$ cat config.mk
export PLATFORM = ihp-sg13g2
export DESIGN_NAME = pipeline_ctrl
export DESIGN_NICKNAME = d
export VERILOG_FILES = /design/src/rtl/pipeline_ctrl.sv
export SDC_FILE = /design/constraint.sdc
export NUM_CORES = 1
export LEC_CHECK = 0
export BUFFER_PORTS_ARGS = -buffer_cell sg13g2_buf_2
export CAP_MARGIN = 20
export CELL_PAD_IN_SITES_DETAIL_PLACEMENT = 0
export CELL_PAD_IN_SITES_GLOBAL_PLACEMENT = 1
export CORE_MARGIN = 24
export CORE_UTILIZATION = 30
export DETAILED_ROUTE_END_ITERATION = 6
export HOLD_SLACK_MARGIN = 0.02
export PLACE_DENSITY_LB_ADDON = 0.1
export SYNTH_ARGS = -nofsm -noshare
export SYNTH_HDL_FRONTEND = slang
export SYNTH_SLANG_ARGS = --single-unit
$ cat constraint.sdc
create_clock -name clk -period 1.51 [get_ports clk]
set_clock_uncertainty 0.15 [all_clocks]
set_input_delay 0.302 -clock clk [delete_from_list [all_inputs] [get_ports clk]]
set_output_delay 0.302 -clock clk [all_outputs]
set_load 0.05 [all_outputs]
$ cat src/rtl/pipeline_ctrl.sv
// pipeline_ctrl: hazard and sequencing controller for the 5-stage RV32 pipeline.
// Operand forwarding, load-use and taken-branch hazards are resolved
// combinationally. A small FSM sequences data-memory wait states (M stage)
// and iterative mul/div occupancy (E stage).
// Stall/flush outputs react within the same cycle as the hazard, so they are
// decoded from the registered state plus the current inputs. MemErr is registered.

module pipeline_ctrl #(
    parameter int MULDIV_LATENCY = 4,
    parameter int MEM_TIMEOUT    = 255,
    parameter int CNT_WIDTH      = 8
) (
    input  logic       clk,
    input  logic       rst_n,
    input  logic [4:0] Rs1D,
    input  logic [4:0] Rs2D,
    input  logic [4:0] Rs1E,
    input  logic [4:0] Rs2E,
    input  logic [4:0] RdE,
    input  logic [4:0] RdM,
    input  logic [4:0] RdW,
    input  logic       RegWriteM,
    input  logic       RegWriteW,
    input  logic       LoadE,
    input  logic       PCSrcE,
    input  logic       MulDivE,
    input  logic       MemReqM,
    input  logic       MemReadyM,
    output logic [1:0] ForwardAE,
    output logic [1:0] ForwardBE,
    output logic       StallF,
    output logic       StallD,
    output logic       StallE,
    output logic       StallM,
    output logic       FlushD,
    output logic       FlushE,
    output logic       FlushM,
    output logic       FlushW,
    output logic       MulDivDoneE,
    output logic       MemErr
);

    typedef enum logic [1:0] {
        RUN     = 2'd0,
        MEMWAIT = 2'd1,
        MULDIV  = 2'd2
    } state_t;

    localparam logic [CNT_WIDTH-1:0] DIV_LOAD  = CNT_WIDTH'(MULDIV_LATENCY - 1);
    localparam logic [CNT_WIDTH-1:0] MEM_LIMIT = CNT_WIDTH'(MEM_TIMEOUT);
    localparam logic [CNT_WIDTH-1:0] CNT_ONE   = CNT_WIDTH'(1);

    state_t               state;
    logic [CNT_WIDTH-1:0] memcnt;
    logic [CNT_WIDTH-1:0] divcnt;
    logic                 mem_err;
    logic                 load_use;
    logic                 mem_wait;

    // M result has priority over W because it is the younger write; x0 never forwards
    function automatic logic [1:0] fwd_sel(
        input logic [4:0] rs,
        input logic       wr_m,
        input logic [4:0] rd_m,
        input logic       wr_w,
        input logic [4:0] rd_w
    );
        if (wr_m && (rd_m != 5'd0) && (rd_m == rs)) begin
            return 2'b10;
        end else if (wr_w && (rd_w != 5'd0) && (rd_w == rs)) begin
            return 2'b01;
        end else begin
            return 2'b00;
        end
    endfunction

    // Hazard detection terms shared by the output decode and the FSM
    always_comb begin
        load_use = LoadE && (RdE != 5'd0) && ((RdE == Rs1D) || (RdE == Rs2D));
        mem_wait = MemReqM && !MemReadyM;
    end

    // Output decode: reset drains the pipeline, otherwise the state picks the stall/flush pattern
    always_comb begin
        ForwardAE   = 2'b00;
        ForwardBE   = 2'b00;
        StallF      = 1'b0;
        StallD      = 1'b0;
        StallE      = 1'b0;
        StallM      = 1'b0;
        FlushD      = 1'b0;
        FlushE      = 1'b0;
        FlushM      = 1'b0;
        FlushW      = 1'b0;
        MulDivDoneE = 1'b0;
        if (!rst_n) begin
            FlushD = 1'b1;
            FlushE = 1'b1;
            FlushM = 1'b1;
            FlushW = 1'b1;
        end else begin
            ForwardAE = fwd_sel(Rs1E, RegWriteM, RdM, RegWriteW, RdW);
            ForwardBE = fwd_sel(Rs2E, RegWriteM, RdM, RegWriteW, RdW);
            unique case (state)
                RUN: begin
                    if (mem_wait) begin
                        StallF = 1'b1;
                        StallD = 1'b1;
                        StallE = 1'b1;
                        StallM = 1'b1;
                        FlushW = 1'b1;
                    end else if (MulDivE) begin
                        StallF = 1'b1;
                        StallD = 1'b1;
                        StallE = 1'b1;
                        FlushM = 1'b1;
                    end else begin
                        FlushD = PCSrcE;
                        FlushE = PCSrcE || load_use;
                        StallF = load_use && !PCSrcE;
                        StallD = load_use && !PCSrcE;
                    end
                end
                MEMWAIT: begin
                    if (!MemReadyM) begin
                        StallF = 1'b1;
                        StallD = 1'b1;
                        StallE = 1'b1;
                        StallM = 1'b1;
                        FlushW = 1'b1;
                    end else begin
                        // A branch resolved while E was frozen is acted on as the pipeline moves
                        FlushD = PCSrcE;
                        FlushE = PCSrcE || load_use;
                        StallF = load_use && !PCSrcE;
                        StallD = load_use && !PCSrcE;
                    end
                end
                MULDIV: begin
                    if (divcnt != '0) begin
                        StallF = 1'b1;
                        StallD = 1'b1;
                        StallE = 1'b1;
                        FlushM = 1'b1;
                    end else begin
                        MulDivDoneE = 1'b1;
                        FlushD      = PCSrcE;
                        FlushE      = PCSrcE || load_use;
                    end
                end
                default: begin
                    FlushD = PCSrcE;
                    FlushE = PCSrcE || load_use;
                end
            endcase
        end
        MemErr = mem_err;
    end

    // Sequencer: tracks memory wait length and mul/div occupancy, raises the sticky timeout flag
    always_ff @(posedge clk or negedge rst_n) begin
        if (!rst_n) begin
            state   <= RUN;
            memcnt  <= '0;
            divcnt  <= '0;
            mem_err <= 1'b0;
        end else begin
            unique case (state)
                RUN: begin
                    if (mem_wait) begin
                        memcnt <= CNT_ONE;
                        if (MEM_LIMIT <= CNT_ONE) begin
                            mem_err <= 1'b1;
                        end
                        state <= MEMWAIT;
                    end else if (MulDivE) begin
                        divcnt <= DIV_LOAD;
                        state  <= MULDIV;
                    end
                end
                MEMWAIT: begin
                    if (MemReadyM) begin
                        memcnt <= '0;
                        state  <= RUN;
                    end else begin
                        if (memcnt < MEM_LIMIT) begin
                            memcnt <= memcnt + CNT_ONE;
                        end
                        if (memcnt >= (MEM_LIMIT - CNT_ONE)) begin
                            mem_err <= 1'b1;
                        end
                    end
                end
                MULDIV: begin
                    if (divcnt != '0) begin
                        divcnt <= divcnt - CNT_ONE;
                    end else begin
                        state <= RUN;
                    end
                end
                default: begin
                    state <= RUN;
                end
            endcase
        end
    end

endmodule

======== Word-level counts from Yosys, hierarchy flattened ========
Index checks and enable logic that the tools add are counted.
storage, ports and cells
  register bits after elaboration ......... 19
  input bits .............................. 44
  output and inout bits ................... 14
  word-level logic and storage cells ...... 102
cells by class
  add/subtract/negate cells ............... 2
  $lt $le $gt $ge ......................... 2
  equality and inequality tests ........... 16
  muxes and demuxes ....................... 52
  bitwise logic cells ..................... 1
  reductions and logical operators ........ 25
operator list
  cell                 number
  $mux 8               6
  $pmux 8 s2           2
  $eq 5x5->1           6
  $mux 1               29
  $mux 2               8
  $reduce_bool 5->1    3
  $ne 2x2->1 const B   6
  $pmux 1 s3           4
  $logic_and 1x1->1    10
  $reduce_and 3->1     3
  $add 8x1->8 const B  1
  $ge 8x8->1 const B   1
  $lt 8x8->1 const B   1
  $reduce_bool 8->1    1
  $sub 8x1->8 const B  1
  $ne 3x3->1 const B   2
  $pmux 2 s3           1
  $pmux 1 s2           2
  $reduce_and 4->1     1
  $reduce_bool 2->1    2
  $eq 2x1->1 const B   1
  $eq 2x2->1 const B   1
  $logic_not 1->1      2
  $logic_not 2->1      1
  other kinds (2)      3

======== Logic depth before layout (Yosys ltp) ========
Gate-level depths: netlist of the first run.
  word-level depth ........................ 8
  mapped depth ............................ 7
  gate-level depth less buffers ........... 5

======== Worst setup path before layout of the first run ========
Ideal clock, no wire load.
  kind .................................... flip-flop to output port
  from .................................... register state[1]
  to ...................................... output StallF
  data arrival time ....................... 1.491 ns
  required time ........................... 1.058 ns
  setup slack ............................. -0.433 ns
  cell stages (with the launch flop) ...... 8
  buffers on the path ..................... 2
  cells stage by stage .................... dfrbpq_1 > buf_2 > nand2b_1 > a21oi_1 > o21ai_1 > a21oi_1 > or2_1 > buf_1
on the way
  word-level cells in the longest chain between the ends .. 3
  elaborated cells on any way between the ends .. 5
  those cells by class .................... eq/ne (2); mux (2); reduce/logical (1)
ends and longest elaborated chain
  item                                      RTL line  RTL
  start: declaration                        53        state_t state;
  start signal: assignment                  163       state <= RUN;
  start signal: assignment                  175       state <= MEMWAIT;
  start signal: assignment                  178       state <= MULDIV;
  $eq 2x2->1, or another cell as far along  n/a
  $pmux 1 s3 (*)                            n/a
  $mux 1 (*)                                n/a
  end: declaration                          31        output logic StallF,
Mark *: on every way between the ends. The rest lies on a longest branch, timed or not.

======== Final worst setup path of the first run ========
  from .................................... register divcnt[1]
  to ...................................... output StallF
on the way
  word-level cells in the longest chain between the ends .. 4
ends and longest elaborated chain
  item                      RTL line  RTL
  start: declaration        55        logic [CNT_WIDTH-1:0] divcnt;
  start signal: assignment  196       divcnt <= divcnt - CNT_ONE;
  $reduce_bool 8->1         140       if (divcnt != '0) begin
  $mux 1                    140
  $pmux 1 s3                104       unique case (state)
  $mux 1                    96        if (!rst_n) begin
Every way passes these cells.

==> impl_metrics.csv, run 1 <==
group,metric,value,unit
setup_path,cp-end-kind,"primary output",
clocking,cts_sinks,19,
routing,dr.pass1.iters,4,
layout,multi_input_area,0.00166,mm^2
hold_path,min_path_type,"reg -> reg",
synth,synth_area,0.00256,mm^2
run,cap_violations,0,
die,boundaryPins,58,
sta,max_clock_freq,0.654,GHz
routing,viasPerCell,5.24,
die,initial_core_util,31.9,%
synth,syn-num-nets,224,
routing,post_drt_wl_per_cell,23.5,um
routing,routed-via-count,1494,
sta,tightestPinTransition,0.364,ns
synth,seq_area_frac_synth,36.4,%
setup_path,crit_buf_inv,1,
setup_path,cp_data_arrival_time,1.08,ns
global_route,antenna_found_initial,0,
synth,syn_area_per_cell,14.2,um^2
placed_design,globalplace.congestion,0.531,
die,tapCellCount,0,
sta,period_share,101,%
setup_path,max_stage_delay,0.20,ns
synth,syn_inst,180,
layout,diodes,0,
setup_path,start_kind,"flop",
layout,final_area,0.00393,mm^2
routing,drtIter0Drc,79,
sta,period_needed,1.53,ns
layout,final_layout_size_suffix_gt1_share,31.9,%
clocking,clkTransAtPathRegs,0.04,ns
die,die_y,140,um
placed_design,dpl_worst_slack,-0.0765,ns
global_route,grt_usage,4.55,%
global_route,grt_pass1_wl,9.93,mm
placed_design,dp_hpwl,5.38,mm
die,die_w,140,um
synth,synthFlopType,"dfrbpq_1",
sta,slew_violations,0,
pwr,cellLeakagePower,280,nW
setup_path,path_cells,"or3_1 > nor3_2 > a21oi_2 > or2_2 > buf_8",
global_route,grt_max_degree,9,
die,core,0.00801,mm^2
sta,worst_slack,-0.0181,ns
sta,setup_violations,4,
sta,slew_headroom,85.5,%
placed_design,dp.cells,268,
clocking,cts_buffer_depth,2,
synth,yosys_warnings,1,
setup_path,crit_family,"simple AND/OR/NAND/NOR gates",
setup_path,critPathMaxFanout,4,
outcome,failed_checks,"negative setup slack",
synth,synth_cell_types,26,
synth,ys_ff_latch,19,
clocking,clock_latency,0.19,ns
pwr,p_total,1.90,mW
pwr,ir_drop,0.00365,V
global_route,gr-total-overflow,0,
clocking,htreeDepth,2,
placed_design,post_dp_cell_area,0.00334,mm^2
routing,routed_wl,6.70,mm
clocking,cts_made_buffers,5,
placed_design,io_buffers,57,
sta,drv_fanout,0,
layout,final-seq-area,938,um^2
sta,rsz0062_at_grt,"true",
setup_path,slowest_stage,"dfrbpq_2",
pwr,powerDensity,482,mW/mm^2
layout,syn2layout_area_growth,53.6,%
layout,layoutNonFillerInstCount,285,
die,num_rows,23,
global_route,grt_pass1_vias,1538,
clocking,cts_root_buf,"buf_4",
routing,post-route-drc-count,0,
routing,antenna_left,0,
setup_path,required,1.06,ns
layout,final_nets,330,
sta,final-hold-violation-count,0,
outcome,outcome,"finished, violations left",
sta,whs,0.141,ns
setup_path,worstSetupPathType,"reg -> out",
die,dieArea,0.0197,mm^2
layout,n_fill_cell,491,
clocking,cts_tree,"done",
-- flip-flops by register name (all words and copies together), names as in the netlist --
register and count:
divcnt 8, memcnt 8, state 2, MemErr 1
-- layout make-up --
type | instances | area share, %
inverters | 12 | 1.66
clock buffers | 5 | 1.85
repair buffers | 103 | 30.3
multi-input cells | 145 | 42.2
flip-flops and latches | 19 | 23.9
clock inverters | 1 | 0.139
-- cells in the mapped netlist, types with 2 or more instances --
cell type  instances  area share, %
xor2_1            22             12
nor2_1            21            6.0
dfrbpq_1          19             36
o21ai_1           16            5.7
xnor2_1           14            7.9
inv_1             12            2.6
nor3_1            12            4.3
nand2_1            9            2.6
nand2b_1           9            3.2
nor4_1             9            3.8
a21oi_1            8            2.8
nand3_1            5            1.8
nor2b_1            5            1.8
or4_1              3            1.7
and2_1             2           0.71
buf_1              2           0.57
buf_2              2           0.71
or2_1              2           0.71
-- kinds of logic (layout without fill, tap and decap cells) --
group / after synthesis / in the layout / share of synthesized area, %
multiplexers: 1 / 1 / 0.709
XOR/XNOR: 36 / 36 / 20.4
flip-flops: 19 / 19 / 36.4
AO/OA/AOI/OAI: 25 / 25 / 8.93
buffers and inverters: 16 / 121 / 3.83
AND/OR/NAND/NOR: 83 / 83 / 29.7
-- worst register-to-register path, stage delays in order (launching register included) --
cell	delay, ns
dfrbpq_1	0.21
nand4_1	0.18
nor4_2	0.16
buf_1	0.19
nor3_1	0.08
xnor2_1	0.11
nor2_1	0.06
-- metrics by stage --
step / setup TNS [ns] / utilization (%)
global route: -0.582 / 49.0
floorplan: -0.220 / -
global placement: -0.276 / 41.7
CTS: -0.0682 / 45.4
finish: -0.0530 / 49.0
detailed placement: -0.311 / 41.7
-- cell usage in the layout (no fill, tap or decap), drive strengths merged --
master  count
buf       108
xor2       22
nor2       21
dfrbpq     19
o21ai      16
xnor2      14
inv        13
nor3       12
nand2b     10
nor4       10
nand2       9
a21oi       8
nand3       5
nor2b       5
or4         3
or2         3
and2        2
or3         1
a22oi       1
mux2        1
nand4       1
nand3b      1
-- timing repair --
action,CTS,global route
resized for setup,25,25
setup buffers,4,7
setup endpoints to repair,11,11
cloned,0,0
pin swaps,12,21
hold buffers,0,0
-- power by group --
group | internal, mW | total (mW) | switching (mW)
Sequential | 0.831 | 0.890 | 0.0596
Combinational | 0.365 | 0.765 | 0.400
Clock | 0.124 | 0.240 | 0.116
-- per-layer routing --
layer   vias up  GRT usage (%)  wire length (um)
Metal3       10           6.67              2570
Metal5        -              0                 0
Metal1      835              -                 -
Metal2      649           12.2              4100
Metal4        0              0                35
-- path summary, 6_finish.rpt --
path                                         end  cells after the start  slack [ns]                   from
max in group asynchronous  memcnt[3]$_DFFE_PN0P_                      3        0.61                  rst_n
min in group asynchronous   state[0]$_DFFE_PN0P_                      2        0.30                  rst_n
hold / removal             memcnt[0]$_DFFE_PN0P_                      2        0.14  memcnt[0]$_DFFE_PN0P_
setup reg to reg           memcnt[3]$_DFFE_PN0P_                      6        0.25  memcnt[3]$_DFFE_PN0P_
setup / recovery                          StallF                      5       -0.02  divcnt[1]$_DFFE_PN0P_
hold reg to reg            memcnt[0]$_DFFE_PN0P_                      2        0.14  memcnt[0]$_DFFE_PN0P_
Note: power is estimated with default switching activity, not from simulation.
==> run 2: changes to the inputs <==
--- a/config.mk
+++ b/config.mk
@@ -9,7 +9,6 @@
 export CAP_MARGIN = 20
 export CELL_PAD_IN_SITES_DETAIL_PLACEMENT = 0
 export CELL_PAD_IN_SITES_GLOBAL_PLACEMENT = 1
-export CORE_MARGIN = 24
 export CORE_UTILIZATION = 30
 export DETAILED_ROUTE_END_ITERATION = 6
 export HOLD_SLACK_MARGIN = 0.02
@@ -17,3 +16,4 @@
 export SYNTH_ARGS = -nofsm -noshare
 export SYNTH_HDL_FRONTEND = slang
 export SYNTH_SLANG_ARGS = --single-unit
+export TNS_END_PERCENT = 50
==> run 2 against run 1 <==
  * The flow still finishes with violations (negative setup slack)
  * Critical path type is now in -> out
  * Routed wire length down 8.1%
  * Global-route usage up 0.54 points
  * Non-clock buffer count up 2
  * Critical endpoint is now ForwardAE[0]
==> impl_metrics.csv, run 2 (synthesis gave the netlist of run 1 again) <==
group,metric,value,unit
layout,diodes,0,
setup_path,critPathMaxFanout,3,
setup_path,cp-end-kind,"primary output",
placed_design,globalplace.congestion,0.493,
global_route,metal3_usage,7.39,%
global_route,grt_busiest_layer,"Metal2",
die,dieArea,0.0162,mm^2
run,cap_violations,0,
placed_design,dp_hpwl,4.89,mm
placed_design,io_buffers,57,
sta,rsz0062_at_grt,"true",
routing,post-route-drc-count,0,
clocking,cts_tree,"done",
die,boundaryPins,58,
routing,dr.pass1.iters,4,
setup_path,max_stage_delay,0.20,ns
routing,dr_wl_metal3,2.30,mm
sta,period_share,105,%
layout,final_nets,332,
clocking,cts_made_buffers,5,
routing,routed_wl,6.15,mm
clocking,cts_root_buf,"buf_4",
die,num_rows,24,
routing,antenna_left,0,
outcome,outcome,"finished, violations left",
setup_path,cp_data_arrival_time,1.14,ns
die,tapCellCount,0,
global_route,antenna_found_initial,0,
die,die_y,127,um
layout,reg.largest.list,"divcnt x8, memcnt x8, state x2",
global_route,gr-usage-metal2,13.7,%
die,die_w,127,um
clocking,clock_latency,0.19,ns
pwr,powerDensity,480,mW/mm^2
clocking,holdBufCountCts,0,
setup_path,start_kind,"primary input",
setup_path,slowest_stage,"or4_1",
layout,final_cell_mix,"buf_1, buf_2, xor2_1, nor2_1, buf_8",
layout,final_layout_size_suffix_gt1_share,29.6,%
routing,wl_metal2,3.85,mm
global_route,grt_max_degree,9,
global_route,grt.metal4_usage,0,%
die,initial_core_util,30.8,%
setup_path,path_cells,"buf_16 > or4_1 > o21ai_1 > buf_1 > nor4_2 > nor3_2 > buf_8",
sta,drv_fanout,0,
sta,tightestPinTransition,0.261,ns
global_route,gr-total-overflow,0,
routing,routed-via-count,1432,
pwr,ir_drop,0.00425,V
routing,post_drt_wl_per_cell,21.4,um
hold_path,min_path_type,"reg -> reg",
sta,slew_headroom,89.6,%
sta,slew_violations,0,
sta,period_needed,1.59,ns
setup_path,worstSetupPathType,"in -> out",
global_route,grt_pass1_vias,1532,
global_route,grt_pass1_wl,9.14,mm
global_route,grt_usage,5.09,%
sta,worst_slack,-0.0795,ns
clocking,cts_buffer_depth,2,
layout,final_common_cell,"buf_1",
die,core,0.00832,mm^2
sta,setup_violations,5,
layout,layoutNonFillerInstCount,287,
routing,viasPerCell,4.99,
clocking,htreeDepth,2,
setup_path,required,1.06,ns
outcome,failed_checks,"negative setup slack",
sta,whs,0.144,ns
routing,drtIter0Drc,65,
clocking,cts_sinks,19,
sta,max_clock_freq,0.629,GHz
pwr,cellLeakagePower,298,nW
layout,syn2layout_area_growth,52.8,%
routing,dr_wl_metal4,4,um
clocking,clkTransAtPathRegs,0.04,ns
sta,final-hold-violation-count,0,
placed_design,dp.cells,271,
run 2: changes by cell type in the layout (fill, tap and decap cells not counted), moves of 2 or more:
cell | before | now
buf_1 | 40 | 46
buf_2 | 40 | 37
nor3_1 | 5 | 7
nor3_2 | 7 | 5
run 2: area by class of cell:
cell class | count | area, um^2
Clock inverter | 1 | 5.44
Multi-Input combinational cell | 145 | 1640
Timing Repair Buffer | 105 | 1190
Sequential cell | 19 | 938
Fill cell | 522 | 4410
Inverter | 12 | 65.3
Clock buffer | 5 | 72.6
run 2: what timing repair did:
action | 4_1_cts | 5_1_grt
endpoints found under the setup margin | 10 | 11
pin swaps | 5 | 24
setup buffers | 6 | 4
gates resized for setup | 17 | 28
run 2: final timing paths:
path                       cells after the start             startpoint                     to  slack [ns]
setup / recovery                               7                 RdM[0]           ForwardAE[0]       -0.08
hold / removal                                 2  memcnt[0]$_DFFE_PN0P_  memcnt[0]$_DFFE_PN0P_        0.14
setup reg to reg                               6   state[0]$_DFFE_PN0P_  divcnt[3]$_DFFE_PN0P_        0.24
hold reg to reg                                2  memcnt[0]$_DFFE_PN0P_  memcnt[0]$_DFFE_PN0P_        0.14
max in group asynchronous                      4                  rst_n  memcnt[7]$_DFFE_PN0P_        0.48
min in group asynchronous                      3                  rst_n  memcnt[0]$_DFFE_PN0P_        0.45
run 2: report_power, final:
part / internal (mW) / total [mW] / switching (mW)
sequential: 0.833 / 0.888 / 0.0546
clock: 0.123 / 0.233 / 0.109
combinational: 0.364 / 0.758 / 0.394
total: 1.32 / 1.88 / 0.558
run 2: worst max-delay path, delay by kind of cell:
kind	cells	cell delay, ns
buffers and inverters	3	0.30
AOI/OAI and AO/OA	1	0.15
and+or+nand+nor	3	0.38
run 2: stage by stage:
stage                     total power, mW  setup TNS [ns]  util (%)  cell area [um^2]  setup WS [ns]
after detailed placement             1.52          -0.347      40.4              3360        -0.0906
final                                1.88          -0.204      47.0              3910        -0.0795
after CTS                            1.83          -0.238      43.1              3580        -0.0430
after global placement               1.52          -0.360      40.4              3360        -0.0977
after global routing                 2.00          -0.843      47.0              3910         -0.129
after floorplan                      1.31          -0.298         -              2610         -0.106
run 2: routing by layer:
metal	part of all wire, %	vias to the layer above
Metal1	-	838
Metal2	63	592
Metal3	37	2
Metal4	0.065	0
Metal5	0	-
==> run 3: changes to the inputs <==
--- a/config.mk
+++ b/config.mk
@@ -12,7 +12,7 @@
 export CORE_UTILIZATION = 30
 export DETAILED_ROUTE_END_ITERATION = 6
 export HOLD_SLACK_MARGIN = 0.02
-export PLACE_DENSITY_LB_ADDON = 0.1
+export PLACE_DENSITY = 0.69
 export SYNTH_ARGS = -nofsm -noshare
 export SYNTH_HDL_FRONTEND = slang
 export SYNTH_SLANG_ARGS = --single-unit
==> run 3 against run 2 <==
  * The flow still finishes with violations (negative setup slack)
  * Count of clock-buffer cells in the layout unchanged
  * Setup slack got worse by 0.018 ns
  * Via count increased by 3.3%
  * First-iteration DRC count shrank 35%
  * Global-route usage up 0.051 points
  * Worst hold slack about the same
  * Fmax decreased by 1.1%
  * Critical path depth did not move
  * Combinational power increased by 4.1%
  * Utilization increased by 1.0 points
  * Final area grew 2.1%
  * Sequential cell count did not move
  * Largest power group unchanged
==> impl_metrics.csv, run 3 (synthesis gave the netlist of run 1 again) <==
group,metric,value,unit
placed_design,globalplace.congestion,0.557,
clocking,cts_sinks,19,
sta,drv_fanout,0,
setup_path,slowest_stage,"or4_1",
setup_path,worstSetupPathType,"in -> out",
global_route,grt_max_degree,9,
sta,slew_headroom,86.8,%
global_route,grt_pass1_vias,1516,
clocking,clkTransAtPathRegs,0.04,ns
pwr,powerDensity,480,mW/mm^2
sta,max_clock_freq,0.622,GHz
layout,final_cell_mix,"buf_1, buf_2, xor2_1, buf_8, nor2_1",
pwr,p_int,1.34,mW
routing,antenna_left,0,
routing,drtIter0Drc,42,
global_route,grt_usage,5.14,%
sta,period_needed,1.61,ns
routing,dr.pass1.iters,4,
clocking,holdBufCountCts,0,
routing,post_drt_wl_per_cell,21.8,um
die,tapCellCount,0,
sta,final-hold-violation-count,0,
sta,setup_violations,5,
layout,final_layout_size_suffix_gt1_share,32.6,%
run,cap_violations,0,
pwr,p_sw,0.573,mW
setup_path,crit_buf_inv,3,
setup_path,start_kind,"primary input",
clocking,cts_buffer_depth,2,
sta,tightestPinTransition,0.332,ns
placed_design,io_buffers,57,
sta,rsz0062_at_grt,"true",
pwr,seq_power_share,46.2,%
setup_path,cp-end-kind,"primary output",
die,num_rows,24,
die,die_y,127,um
pwr,switching_share,29.9,%
global_route,gr-total-overflow,0,
sta,whs,0.144,ns
sta,period_share,106,%
layout,multi_input_area,0.00167,mm^2
clocking,cts_tree,"done",
setup_path,r2r_slack,0.23,ns
layout,n_fill_cell,484,
setup_path,cp_data_arrival_time,1.16,ns
setup_path,path_cells,"buf_16 > or4_1 > o21ai_1 > buf_1 > nor4_2 > nor3_2 > buf_8",
clocking,htreeDepth,2,
layout,syn2layout_area_growth,56.1,%
sta,fin_setup_tns,-0.282,ns
die,initial_core_util,30.8,%
routing,routed_wl,6.14,mm
pwr,cellLeakagePower,303,nW
layout,diodes,0,
layout,final_core_util,48.0,%
global_route,antenna_found_initial,0,
die,core,0.00832,mm^2
layout,final-seq-area,938,um^2
die,die_w,127,um
setup_path,crit_family,"simple AND/OR/NAND/NOR gates",
routing,post-route-drc-count,0,
global_route,grt_pass1_wl,9.18,mm
clocking,cts_root_buf,"buf_4",
clocking,cts_made_buffers,5,
die,boundaryPins,58,
layout,final_nets,327,
clocking,clock_latency,0.19,ns
sta,slew_violations,0,
setup_path,required,1.06,ns
layout,reg.largest.list,"divcnt x8, memcnt x8, state x2",
setup_path,critPathMaxFanout,2,
setup_path,max_stage_delay,0.21,ns
layout,final_common_cell,"buf_1",
pwr,power_frac_comb,41.2,%
pwr,p_clk_share,12.6,%
outcome,outcome,"finished, violations left",
placed_design,dp_hpwl,4.82,mm
routing,routed-via-count,1479,
outcome,failed_checks,"negative setup slack",
sta,worst_slack,-0.0978,ns
routing,viasPerCell,5.24,
die,dieArea,0.0162,mm^2
pwr,ir_drop,0.00314,V
hold_path,min_path_type,"reg -> reg",
[run 3: final timing paths]
kind                                       startpoint                     to  cells after the start
worst max register to register  memcnt[3]$_DFFE_PN0P_  memcnt[6]$_DFFE_PN0P_                      5
worst max-delay path                           RdM[0]           ForwardAE[0]                      7
max in group asynchronous                       rst_n  memcnt[0]$_DFFE_PN0P_                      3
min in group asynchronous                       rst_n  divcnt[7]$_DFFE_PN0P_                      2
worst min register to register  memcnt[0]$_DFFE_PN0P_  memcnt[0]$_DFFE_PN0P_                      2
worst min-delay path            memcnt[0]$_DFFE_PN0P_  memcnt[0]$_DFFE_PN0P_                      2
[run 3: repair_timing]
action,in CTS,in global routing
endpoints found under the hold margin,0,0
pin swaps,4,19
setup buffers,3,8
gates cloned,0,0
setup endpoints to repair,11,12
gates resized for setup,26,31
[run 3: power groups by stage]
stage               registers, mW  logic (mW)  clock network, mW
finish                      0.885       0.789              0.241
global placement            0.890       0.624                  0
global route                0.896       0.863              0.271
floorplan                   0.871       0.438                  0
detailed placement          0.891       0.623                  0
CTS                         0.887       0.700              0.248
[run 3: cell type report]
cell class,instances,area share [%]
clock buffers,5,1.82
clock inverters,1,0.136
inverters,12,1.64
multi-input cells,145,41.9
flip-flops and latches,19,23.5
repair buffers,100,31.0
[run 3: worst min-delay path, stage by stage, from the launching register on]
cell      delay [ns]
dfrbpq_1        0.18
inv_1           0.03
a21oi_1         0.05
[run 3: metrics by stage]
step / instances / instance area [um^2] / total power [mW] / worst slack [ns]
final: 282 / 3990 / 1.91 / -0.0978
after floorplan: 180 / 2610 / 1.31 / -0.106
after detailed placement: 265 / 3320 / 1.51 / -0.0651
after global routing: 282 / 3990 / 2.03 / -0.130
after global placement: 265 / 3320 / 1.51 / -0.0761
after CTS: 274 / 3640 / 1.84 / -0.0585
[run 3: layer usage]
layer / up-vias / track usage (%) / wire (um)
Metal5: - / 0 / 0
Metal4: 0 / 0 / 44
Metal3: 12 / 8.68 / 2820
Metal2: 638 / 12.3 / 3270
Metal1: 829 / - / -
